===== src/rtl/imem_fetch_ctrl.sv =====
// Instruction fetch controller: walks a combinational instruction ROM and buffers
// fetched {pc, instr} pairs in a 2-entry FIFO ahead of decode.
module imem_fetch_ctrl #(
    parameter logic [31:0] RESET_PC  = 32'h0000_0000,
    parameter logic [31:0] HALT_WORD = 32'hFFFF_FFFF
) (
    input  logic        clk,
    input  logic        rst_n,
    input  logic        start,
    input  logic        redirect_valid,
    input  logic [31:0] redirect_pc,
    output logic [31:0] rom_addr,
    input  logic [31:0] rom_data,
    output logic        if_valid,
    output logic [31:0] if_instr,
    output logic [31:0] if_pc,
    input  logic        id_ready,
    output logic        halted,
    output logic        busy
);

    localparam int unsigned W = 32;

    localparam logic [1:0] S_IDLE  = 2'd0;
    localparam logic [1:0] S_FETCH = 2'd1;
    localparam logic [1:0] S_HALT  = 2'd2;

    logic [1:0]   state, state_n;
    logic [W-1:0] pc, pc_n;
    logic         tail_valid, tail_valid_n;
    logic [W-1:0] tail_pc, tail_pc_n;
    logic [W-1:0] tail_instr, tail_instr_n;
    logic         head_valid_n;
    logic [W-1:0] head_pc_n, head_instr_n;
    logic         halted_n, busy_n;

    logic         pop, full, redirect, halt_hit, push;
    logic [W-1:0] redirect_aligned;

    assign rom_addr         = pc;
    assign redirect_aligned = redirect_pc & ~W'(3);

    // Next-state: redirect dominates; otherwise pop shifts tail into head, then push fills first free slot.
    always_comb begin
        state_n      = state;
        pc_n         = pc;
        head_valid_n = if_valid;
        head_pc_n    = if_pc;
        head_instr_n = if_instr;
        tail_valid_n = tail_valid;
        tail_pc_n    = tail_pc;
        tail_instr_n = tail_instr;

        pop      = if_valid & id_ready;
        full     = if_valid & tail_valid;
        redirect = redirect_valid & (state != S_IDLE);
        halt_hit = (rom_data == HALT_WORD);
        push     = (state == S_FETCH) & ~redirect & ~halt_hit & (~full | pop);

        if (redirect) begin
            head_valid_n = 1'b0;
            tail_valid_n = 1'b0;
            pc_n         = redirect_aligned;
            state_n      = S_FETCH;
        end else begin
            if (pop) begin
                head_valid_n = tail_valid;
                head_pc_n    = tail_pc;
                head_instr_n = tail_instr;
                tail_valid_n = 1'b0;
            end
            if (push) begin
                pc_n = pc + W'(4);
                if (!head_valid_n) begin
                    head_valid_n = 1'b1;
                    head_pc_n    = pc;
                    head_instr_n = rom_data;
                end else begin
                    tail_valid_n = 1'b1;
                    tail_pc_n    = pc;
                    tail_instr_n = rom_data;
                end
            end
            case (state)
                S_IDLE:  if (start) state_n = S_FETCH;
                S_FETCH: if (halt_hit) state_n = S_HALT;
                default: state_n = state;
            endcase
        end

        halted_n = (state_n == S_HALT);
        busy_n   = (state_n == S_FETCH) | head_valid_n;
    end

    always_ff @(posedge clk or negedge rst_n) begin
        if (!rst_n) begin
            state      <= S_IDLE;
            pc         <= RESET_PC;
            if_valid   <= 1'b0;
            if_pc      <= '0;
            if_instr   <= '0;
            tail_valid <= 1'b0;
            tail_pc    <= '0;
            tail_instr <= '0;
            halted     <= 1'b0;
            busy       <= 1'b0;
        end else begin
            state      <= state_n;
            pc         <= pc_n;
            if_valid   <= head_valid_n;
            if_pc      <= head_pc_n;
            if_instr   <= head_instr_n;
            tail_valid <= tail_valid_n;
            tail_pc    <= tail_pc_n;
            tail_instr <= tail_instr_n;
            halted     <= halted_n;
            busy       <= busy_n;
        end
    end

endmodule


===== config.mk =====
export PLATFORM = asap7
export DESIGN_NAME = imem_fetch_ctrl
export DESIGN_NICKNAME = d
export VERILOG_FILES = /design/src/rtl/imem_fetch_ctrl.sv
export SDC_FILE = /design/constraint.sdc
export NUM_CORES = 1
export LEC_CHECK = 0
export ABC_AREA = 1
export BUFFER_PORTS_ARGS = -buffer_cell BUFx3_ASAP7_75t_R
export CAP_MARGIN = 20
export CORE_ASPECT_RATIO = 0.75
export CORE_MARGIN = 1.2
export CORE_UTILIZATION = 30
export CORNER = BC
export DETAILED_ROUTE_END_ITERATION = 16
export HOLD_SLACK_MARGIN = 5.0
export PLACE_DENSITY = 0.61
export SYNTH_ARGS = -nofsm -noshare
export SYNTH_HDL_FRONTEND = slang
export SYNTH_SLANG_ARGS = --single-unit

===== constraint.sdc =====
# times in ps, capacitances in fF
create_clock -name clk -period 630 [get_ports clk]
set_input_delay 94.5 -clock clk [delete_from_list [all_inputs] [get_ports clk]]
set_output_delay 94.5 -clock clk [all_outputs]
set_load 5 [all_outputs]

==> results_dict.tcl, run 1 <==
set metrics [dict create \
    synth_top_area_share_pct 39.9 \
    synth_area_sq_um 153 \
    crit_top_cell "OAI21x1" \
    syn_inst 1187 \
    startpoint_type "flip-flop" \
    fmax_ghz 2.55 \
    yosys.area.top_type "DFFASRHQNx1" \
    drive_above_1_share_pct 18.4 \
    pwr_density_cell_mw_per_mm2 7660 \
    totalPowerFinal_w 0.00139 \
    num_rows 71 \
    post-route-util_pct 36.4 \
    clock-sinks 161 \
    vdd_drop_max_mv 2.84 \
    cp_cell_sequence "INVx2 -> AO21x1 -> OAI21x1 -> AOI21x1 -> BUFx6f -> AOI21x1 -> BUFx3 -> OAI21x1 -> OAI21x1" \
    initial_core_util_pct 30.7 \
    worst-endpoint-arrival_ps 435 \
    cts_setup_buffers 0 \
    holdBufCountCts 0 \
    design.core.area_sq_um 498 \
    ys_top_cells_by_area "DFFASRHQNx1, NAND2x1, OAI21x1" \
    hold_path.class "flip-flop to flip-flop" \
    yosysMostFrequentCell "NAND2x1" \
    cts_tree "done" \
    cp.required_ps 673 \
    ys.warnings.count 1 \
    dr.pass1.iters 4 \
    slew_violations 0 \
    portBuffers 163 \
    viasPerCell 6.52 \
    syn_area_per_cell_sq_um 0.129 \
    skew_ps 5.75 \
    drtIter0Drc 190 \
    dieHeight_um 21.9 \
    antenna_cells 0 \
    routed-via-count 10700 \
    ys_ff_latch 161 \
    finalNetCount 1527 \
    drc 0 \
    cp-end-kind "flip-flop" \
    maxCapViolCount 0 \
    leakage_nw 89.2 \
    fin_crit_sh_pct 62.2 \
    grt_pass1_wl_um 5590 \
    period_needed_ps 392 \
    grt-ovfl-total 0 \
    wl_per_cell_um 2.23 \
    routed_wl_um 3680 \
    cp_max_fo 70 \
    setup_viol_count_final 0 \
    ctsResizeCount 0 \
    critPathKind "flip-flop to flip-flop" \
    grt_max_degree 98 \
    synth-seq-area-share_pct 39.9 \
    clock-root-buffer "BUFx8" \
    cp_slowest_stage_delay_ps 74 \
    ys_async_sr_fraction_pct 100 \
    clock_latency_ps 63 \
    fp.dieArea_sq_um 625 \
    hold_viol 0 \
    slowest_stage "AOI21x1" \
    setup_tns_ps 0 \
    status "completed" \
    num-fill-cells 2496 \
    r2r_setup_slack_ps 238 \
    clk_path_buf_depth 2 \
    area_growth_pct 18.5 \
    synth_cell_types 29 \
    worst_slew_margin_rel_pct 29.0 \
    ys_top_cells_by_count "NAND2x1, INVx1, DFFASRHQNx1, OAI21x1, AO21x1" \
    rsz0062_at_grt "false" \
    ant_nets 0 \
    path_clk_slew_ps 11 \
    grt_pass1_vias 9943 \
    synth_ff_type "DFFASRHQNx1" \
    cts_buffers 17 \
    hpwlAfterDp_um 2460 \
    place.gp.congestion 0.537 \
    grt_usage_pct 7.19 \
    die_x_um 28.5 \
    num_io_pins 168 \
    worst_slew_pin_slew_ps 227 \
    ctsHtreeMaxLevel 4 \
]
-- final timing paths --
kind / from / to / cells after the start
min in group asynchronous: rst_n / tail_instr[3] / 1
min reg2reg: if_instr[9] / if_instr[9] / 3
max in group asynchronous: rst_n / tail_instr[7] / 2
min: if_instr[9] / if_instr[9] / 3
max: if_valid / if_instr[10] / 9
max reg2reg: if_valid / if_instr[10] / 9
-- power by group --
part,total (W),internal [W],switching (W),leakage [nW]
Clock,0.000471,0.000297,0.000175,6.82
Sequential,0.000452,0.000412,0.0000407,18.1
Combinational,0.000463,0.000170,0.000293,64.3
-- logic make-up (layout without fill, tap and decap cells) --
group / after synthesis / after routing / share of synthesized area [%]
buf+inv: 294 / 417 / 10.6
other cells: 2 / 163 / 0.0572
flops: 161 / 161 / 39.9
compound gates: 279 / 279 / 19.6
simple gates: 443 / 443 / 29.0
xor+xnor: 8 / 8 / 0.839
-- critical path, delay by kind of cell (launching register included) --
kind / cells / cell delay (ps)
compound gates: 6 / 150
buf+inv: 3 / 103
flops: 1 / 55
-- metal layers --
metal	wire length, um	track usage (%)
M3	1750	14.0
M5	88	1.46
M2	1530	16.9
M4	312	2.70
M6	0	0
M7	0	0
-- flip-flops by register name, summed over array words and instances, names as in the netlist --
| register | flops |
|---|---|
| busy | 1 |
| if_instr | 32 |
| tail_instr | 32 |
| tail_valid | 1 |
| tail_pc | 30 |
| state | 2 |
| rom_addr | 30 |
| if_valid | 1 |
| if_pc | 31 |
| halted | 1 |
-- metrics by stage --
stage | hold WS, ps | std cells | setup slack, ps | area, sq um
after floorplan | 47.0 | 1348 | 365 | 160
after global placement | 45.0 | 1617 | 195 | 174
after detailed placement | 44.9 | 1617 | 194 | 174
after CTS | 42.2 | 1649 | 245 | 181
after global routing | 43.3 | 1649 | 226 | 181
final | 44.7 | 1649 | 238 | 181
-- final cells by class --
| type | instances | area (sq um) | share of cell area [%] |
|---|---|---|---|
| clock buffer | 25 | 6.52 | 3.60 |
| multi-input combinational | 730 | 75.6 | 41.7 |
| clock inverter | 7 | 0.569 | 0.314 |
| inverter | 205 | 9.03 | 4.98 |
| timing repair buffer | 180 | 16.1 | 8.89 |
| tap | 178 | 5.19 | 2.87 |
| sequential | 161 | 61.0 | 33.7 |
| tie | 163 | 7.13 | 3.94 |
-- cells in the final DEF, fill, tap and decap left out, drive strengths merged --
cell type    n
AND2        31
AND3        10
AND4         9
AO21        88
AO22         1
AOI21       19
AOI22        1
BUF        205
DFFASRHQN  161
INV        212
NAND2      232
NAND3       68
NOR2        89
NOR3         1
OA21         7
OA211        1
OAI21      161
OAI22        1
OR2          2
OR4          1
TIEHI      161
TIELO        2
XOR2         8
No activity file was read; power rests on OpenSTA's default activity.
==> inputs of run 2 (changes only) <==
==> constraint.sdc (replaced) <==
# times in ps, capacitances in fF
create_clock -name clk -period 410 [get_ports clk]
set_input_delay 61.5 -clock clk [delete_from_list [all_inputs] [get_ports clk]]
set_output_delay 61.5 -clock clk [all_outputs]
set_load 5 [all_outputs]
==> run 2 against run 1 <==
Compared with the run above:
- core utilization increased by 0.13 points
- clock-buffer cell count decreased by 2
- die area unchanged
- sequential share of layout area decreased by 0.12 points
- combinational power increased by 53%
- flip-flop and latch count unchanged
- first-iteration DRC count decreased by 18%
- fmax increased by 26%
- clock power increased by 45%
- cell area increased by 0.36%
- via count increased by 0.11%
- final cell count increased by 0.55%
- largest power group is now combinational cells
==> results_dict.tcl, run 2 (synthesis results as in run 1) <==
set metrics [dict create \
    status "completed" \
    hold_path.class "input pin to flip-flop" \
    skew_ps 4.66 \
    routed_wl_um 3560 \
    pwr_density_cell_mw_per_mm2 11500 \
    die_x_um 28.5 \
    m3WireLength_um 1680 \
    cts_setup_buffers 0 \
    num_rows 71 \
    critPathKind "flip-flop to flip-flop" \
    hpwlAfterDp_um 2490 \
    finalNetCount 1540 \
    fp.dieArea_sq_um 625 \
    rsz0062_at_grt "false" \
    post-route-util_pct 36.5 \
    cp_cell_sequence "INVx2 -> AO21x1 -> OAI21x1 -> AOI21x1 -> BUFx3 -> NOR2x1 -> INVx2 -> OAI21x1 -> OAI21x1" \
    crit_top_cell "OAI21x1" \
    grt_pass1_wl_um 5500 \
    drive_above_1_share_pct 18.9 \
    dpl_worst_slack_ps 79.8 \
    startpoint_type "flip-flop" \
    cp.required_ps 454 \
    r2r_cells 9 \
    clock-root-buffer "BUFx8" \
    wl_m2_um 1500 \
    totalPowerFinal_w 0.00209 \
    setup_tns_ps 0 \
    worst_slew_pin_slew_ps 207 \
    ant_nets 0 \
    period_needed_ps 312 \
    slew_violations 0 \
    drtIter0Drc 156 \
    vdd_drop_max_mv 3.88 \
    routed.top_layer "M5" \
    worst-endpoint-arrival_ps 356 \
    portBuffers 163 \
    grt_usage_pct 7.03 \
    layout_commonest_cell "NAND2x1" \
    rr_endpoint "rom_addr[16]" \
    final_cell_mix "NAND2x1, INVx1, BUFx3" \
    place_area_sq_um 175 \
    path_clk_slew_ps 11 \
    clock_latency_ps 61 \
    grt_pass1_vias 10000 \
    cp-end-kind "flip-flop" \
    cts_tree "done" \
    cp_slowest_stage_delay_ps 55 \
    initial_core_util_pct 30.7 \
    startpoint "if_valid" \
    holdBufCountCts 0 \
    area_growth_pct 18.9 \
    cts_buffers 17 \
    ctsResizeCount 0 \
    maxCapViolCount 0 \
    cp_max_fo 25 \
    postLayoutCellArea_sq_um 182 \
    critPathTopFamily "buffers and inverters" \
    wl_m4_um 289 \
    ctsHtreeMaxLevel 4 \
    antenna_cells 0 \
    design.core.area_sq_um 498 \
    num-fill-cells 2431 \
    wl_per_cell_um 2.15 \
    top_regs "if_instr (32), tail_instr (32), if_pc (31)" \
    power_frac_comb_pct 34.0 \
    switchingPower_w 0.000768 \
    p_clk_share_pct 32.6 \
    num_io_pins 168 \
    routed-via-count 10800 \
    grt-ovfl-total 0 \
    setup_viol_count_final 0 \
    clk_path_buf_depth 2 \
    dieHeight_um 21.9 \
    fmax_ghz 3.20 \
    fin_ws_ps 97.9 \
    cp.depth 9 \
    p_int_w 0.00132 \
    worst_slew_margin_rel_pct 35.4 \
    crit_buf_inv 3 \
    place.gp.congestion 0.546 \
    p_sw_share_pct 36.8 \
    fin_crit_sh_pct 76.1 \
    r2r_setup_slack_ps 98 \
    endpoint "rom_addr[16]" \
    drc 0 \
    clock-sinks 161 \
    hold_viol 0 \
    slowest_stage "DFFASRHQNx1" \
    seq_power_share_pct 33.4 \
    leakage_nw 90.1 \
    viasPerCell 6.49 \
    grt_max_degree 70 \
    dr.pass1.iters 4 \
    reg2reg_from "if_valid" \
]
-- run 2: cell count changes in the layout (fill, tap and decap cells not counted), sizes merged --
cell	change
BUF	+11
INV	-2
-- run 2: worst min-delay path by stage --
stage | depth (start not counted) | start | slack, ps | end
final | 3 | redirect_pc[30] | 15 | rom_addr[30]
after global routing | 3 | redirect_pc[30] | 11 | rom_addr[30]
after CTS | 3 | redirect_pc[19] | 10 | rom_addr[19]
after detailed placement | 3 | if_instr[14] | 45 | if_instr[14]
after global placement | 3 | if_instr[16] | 45 | if_instr[16]
after floorplan | 0 | rst_n | 45 | busy
-- run 2: layout make-up --
class	instances	area (sq um)	share of cell area (%)
multi-input cells	730	75.6	41.6
inverters	205	9.03	4.96
repair buffers	193	17.4	9.54
well taps	178	5.19	2.86
clock buffers	23	6.11	3.36
clock inverters	5	0.379	0.209
flip-flops and latches	161	61.0	33.6
tie cells	163	7.13	3.92
-- run 2: routing by layer --
metal / vias to the layer above / track usage [%]
M5: 0 / 1.59
M3: 537 / 13.5
M1: 4058 / -
M2: 6051 / 16.7
M7: - / 0
M6: 0 / 0
M4: 113 / 2.60
-- run 2: per-stage QoR --
| stage | instances | hold slack (ps) |
|---|---|---|
| global route | 1658 | 11.2 |
| floorplan | 1348 | 44.6 |
| detailed placement | 1630 | 44.9 |
| global placement | 1630 | 44.9 |
| finish | 1658 | 14.5 |
| CTS | 1658 | 9.62 |
-- run 2: power groups by stage --
| stage | Clock (W) | Combinational (W) | Sequential [W] |
|---|---|---|---|
| after floorplan | 0 | 0.000564 | 0.000683 |
| after global placement | 0 | 0.000710 | 0.000705 |
| after detailed placement | 0 | 0.000713 | 0.000707 |
| after CTS | 0.000693 | 0.000716 | 0.000697 |
| after global routing | 0.000713 | 0.000746 | 0.000703 |
| final | 0.000682 | 0.000710 | 0.000697 |
-- run 2: worst min-delay path: stages --
cell     delay [ps]
BUFx3            10
OAI21x1           9
OAI21x1           6
==> inputs of run 3 (changes only) <==
==> constraint.sdc (replaced) <==
# times in ps, capacitances in fF
create_clock -name clk -period 310 [get_ports clk]
set_input_delay 46.5 -clock clk [delete_from_list [all_inputs] [get_ports clk]]
set_output_delay 46.5 -clock clk [all_outputs]
set_load 5 [all_outputs]
==> run 3 against run 2 <==
Compared with the run above:
- the flow now finishes with violations (setup timing)
- global-route usage hardly changed
- sequential share of layout area is 0.61 points lower
- highest routed layer unchanged
- routed wire length is 0.90% higher
- non-clock buffer count is 28 higher
- clock power is 44% higher
- flip-flop and latch count stayed put
- register-to-register slack worse by 110 ps
- clock skew is 0.94 ps higher
- total power is 37% higher
==> results_dict.tcl, run 3 (synthesis results as in run 1) <==
set metrics [dict create \
    fmax_ghz 3.14 \
    top_regs "if_instr (32), tail_instr (32), if_pc (31)" \
    slew_violations 0 \
    hold_viol 0 \
    p_int_w 0.00182 \
    place_area_sq_um 176 \
    hpwlAfterDp_um 2500 \
    hold_path.class "input pin to flip-flop" \
    area_growth_pct 21.2 \
    vdd_drop_max_mv 5.21 \
    skew_ps 5.60 \
    place.gp.congestion 0.541 \
    design.core.area_sq_um 498 \
    grt-ovfl-total 0 \
    critPathKind "flip-flop to flip-flop" \
    violations "setup timing" \
    cp-end-kind "flip-flop" \
    worst_slew_margin_rel_pct 31.0 \
    p_clk_share_pct 34.3 \
    initial_core_util_pct 30.7 \
    dr.pass1.iters 4 \
    grt_pass1_vias 10000 \
    final_cell_mix "NAND2x1, INVx1, BUFx3" \
    ant_nets 0 \
    power_frac_comb_pct 33.5 \
    finalNetCount 1568 \
    clock-root-buffer "BUFx8" \
    num_rows 71 \
    drc 0 \
    wl_m2_um 1510 \
    num_io_pins 168 \
    layout_commonest_cell "NAND2x1" \
    cp_max_fo 62 \
    ctsHtreeMaxLevel 4 \
    switchingPower_w 0.00104 \
    cts_setup_buffers 0 \
    antenna_cells 0 \
    drive_above_1_share_pct 20.6 \
    path_clk_slew_ps 10 \
    pwr_density_cell_mw_per_mm2 15400 \
    viasPerCell 6.48 \
    period_needed_ps 318 \
    setup_tns_ps -95.4 \
    postLayoutCellArea_sq_um 185 \
    cp.required_ps 352 \
    m3WireLength_um 1710 \
    maxCapViolCount 0 \
    worst-endpoint-arrival_ps 361 \
    dieHeight_um 21.9 \
    holdBufCountCts 24 \
    cts_buffers 17 \
    routed-via-count 10900 \
    portBuffers 163 \
    clk_path_buf_depth 2 \
    clock_latency_ps 62 \
    die_x_um 28.5 \
    cts_tree "done" \
    fin_crit_sh_pct 103 \
    worst_slew_pin_slew_ps 221 \
    grt_usage_pct 7.05 \
    whs_ps 11.4 \
    status "finished, violations left" \
    totalPowerFinal_w 0.00285 \
    fp.dieArea_sq_um 625 \
    grt_pass1_wl_um 5520 \
    seq_power_share_pct 32.2 \
    routed_wl_um 3590 \
    setup_viol_count_final 18 \
    startpoint_type "flip-flop" \
    ctsResizeCount 0 \
    rsz0062_at_grt "false" \
    leakage_nw 92.8 \
    clock-sinks 161 \
    wl_m4_um 275 \
    p_sw_share_pct 36.3 \
    drtIter0Drc 235 \
    fin_ws_ps -8.12 \
    wl_per_cell_um 2.12 \
    grt_max_degree 114 \
]
## run 3: worst paths after layout
path	from	end	slack [ps]	depth (start not counted)
min reg2reg	if_instr[5]	if_instr[5]	45	3
min in group asynchronous	rst_n	tail_instr[4]	16	2
max reg2reg	if_valid	if_instr[5]	-8	9
min	redirect_pc[24]	rom_addr[24]	11	4
max	if_valid	if_instr[5]	-8	9
max in group asynchronous	rst_n	if_pc[14]	182	3
## run 3: layout make-up
type | instances | area (sq um)
Fill cell | 2382 | 313
Inverter | 205 | 9.03
Tap cell | 178 | 5.19
Sequential cell | 161 | 61.0
Tie cell | 163 | 7.13
Multi-Input combinational cell | 730 | 75.6
Clock inverter | 7 | 0.539
Timing Repair Buffer | 221 | 20.0
Clock buffer | 25 | 6.72
## run 3: per-stage QoR
| stage | cells | worst slack (ps) | utilization, % |
|---|---|---|---|
| after floorplan | 1348 | 83.4 | - |
| after global placement | 1633 | 39.0 | 35.4 |
| after detailed placement | 1633 | 38.7 | 35.4 |
| after CTS | 1689 | 40.0 | 37.2 |
| after global routing | 1690 | 18.0 | 37.2 |
| final | 1690 | -8.12 | 37.2 |
## run 3: routing by layer
metal / track usage, % / share of wire, %
M7: 0 / 0
M5: 1.72 / 2.6
M3: 13.6 / 48
M2: 17.0 / 42
M4: 2.09 / 7.7
M6: 0 / 0
## run 3: power groups by stage
stage          clock network, W  registers, W  logic (W)
2_1_floorplan                 0      0.000904   0.000746
3_3_place_gp                  0      0.000931   0.000944
3_5_place_dp                  0      0.000931   0.000950
4_1_cts                0.000997      0.000918   0.000960
5_1_grt                 0.00102      0.000925    0.00100
6_report               0.000980      0.000917   0.000956
## run 3: critical path, cell delays in order (launching register included)
cell and delay, ps:
DFFASRHQNx1 55, INVx2 13, AO21x1 19, OAI21x1 9, AOI21x1 34, NAND2x2 15, BUFx24 27, NAND2x1 35
NAND2x1 12, OAI21x1 10
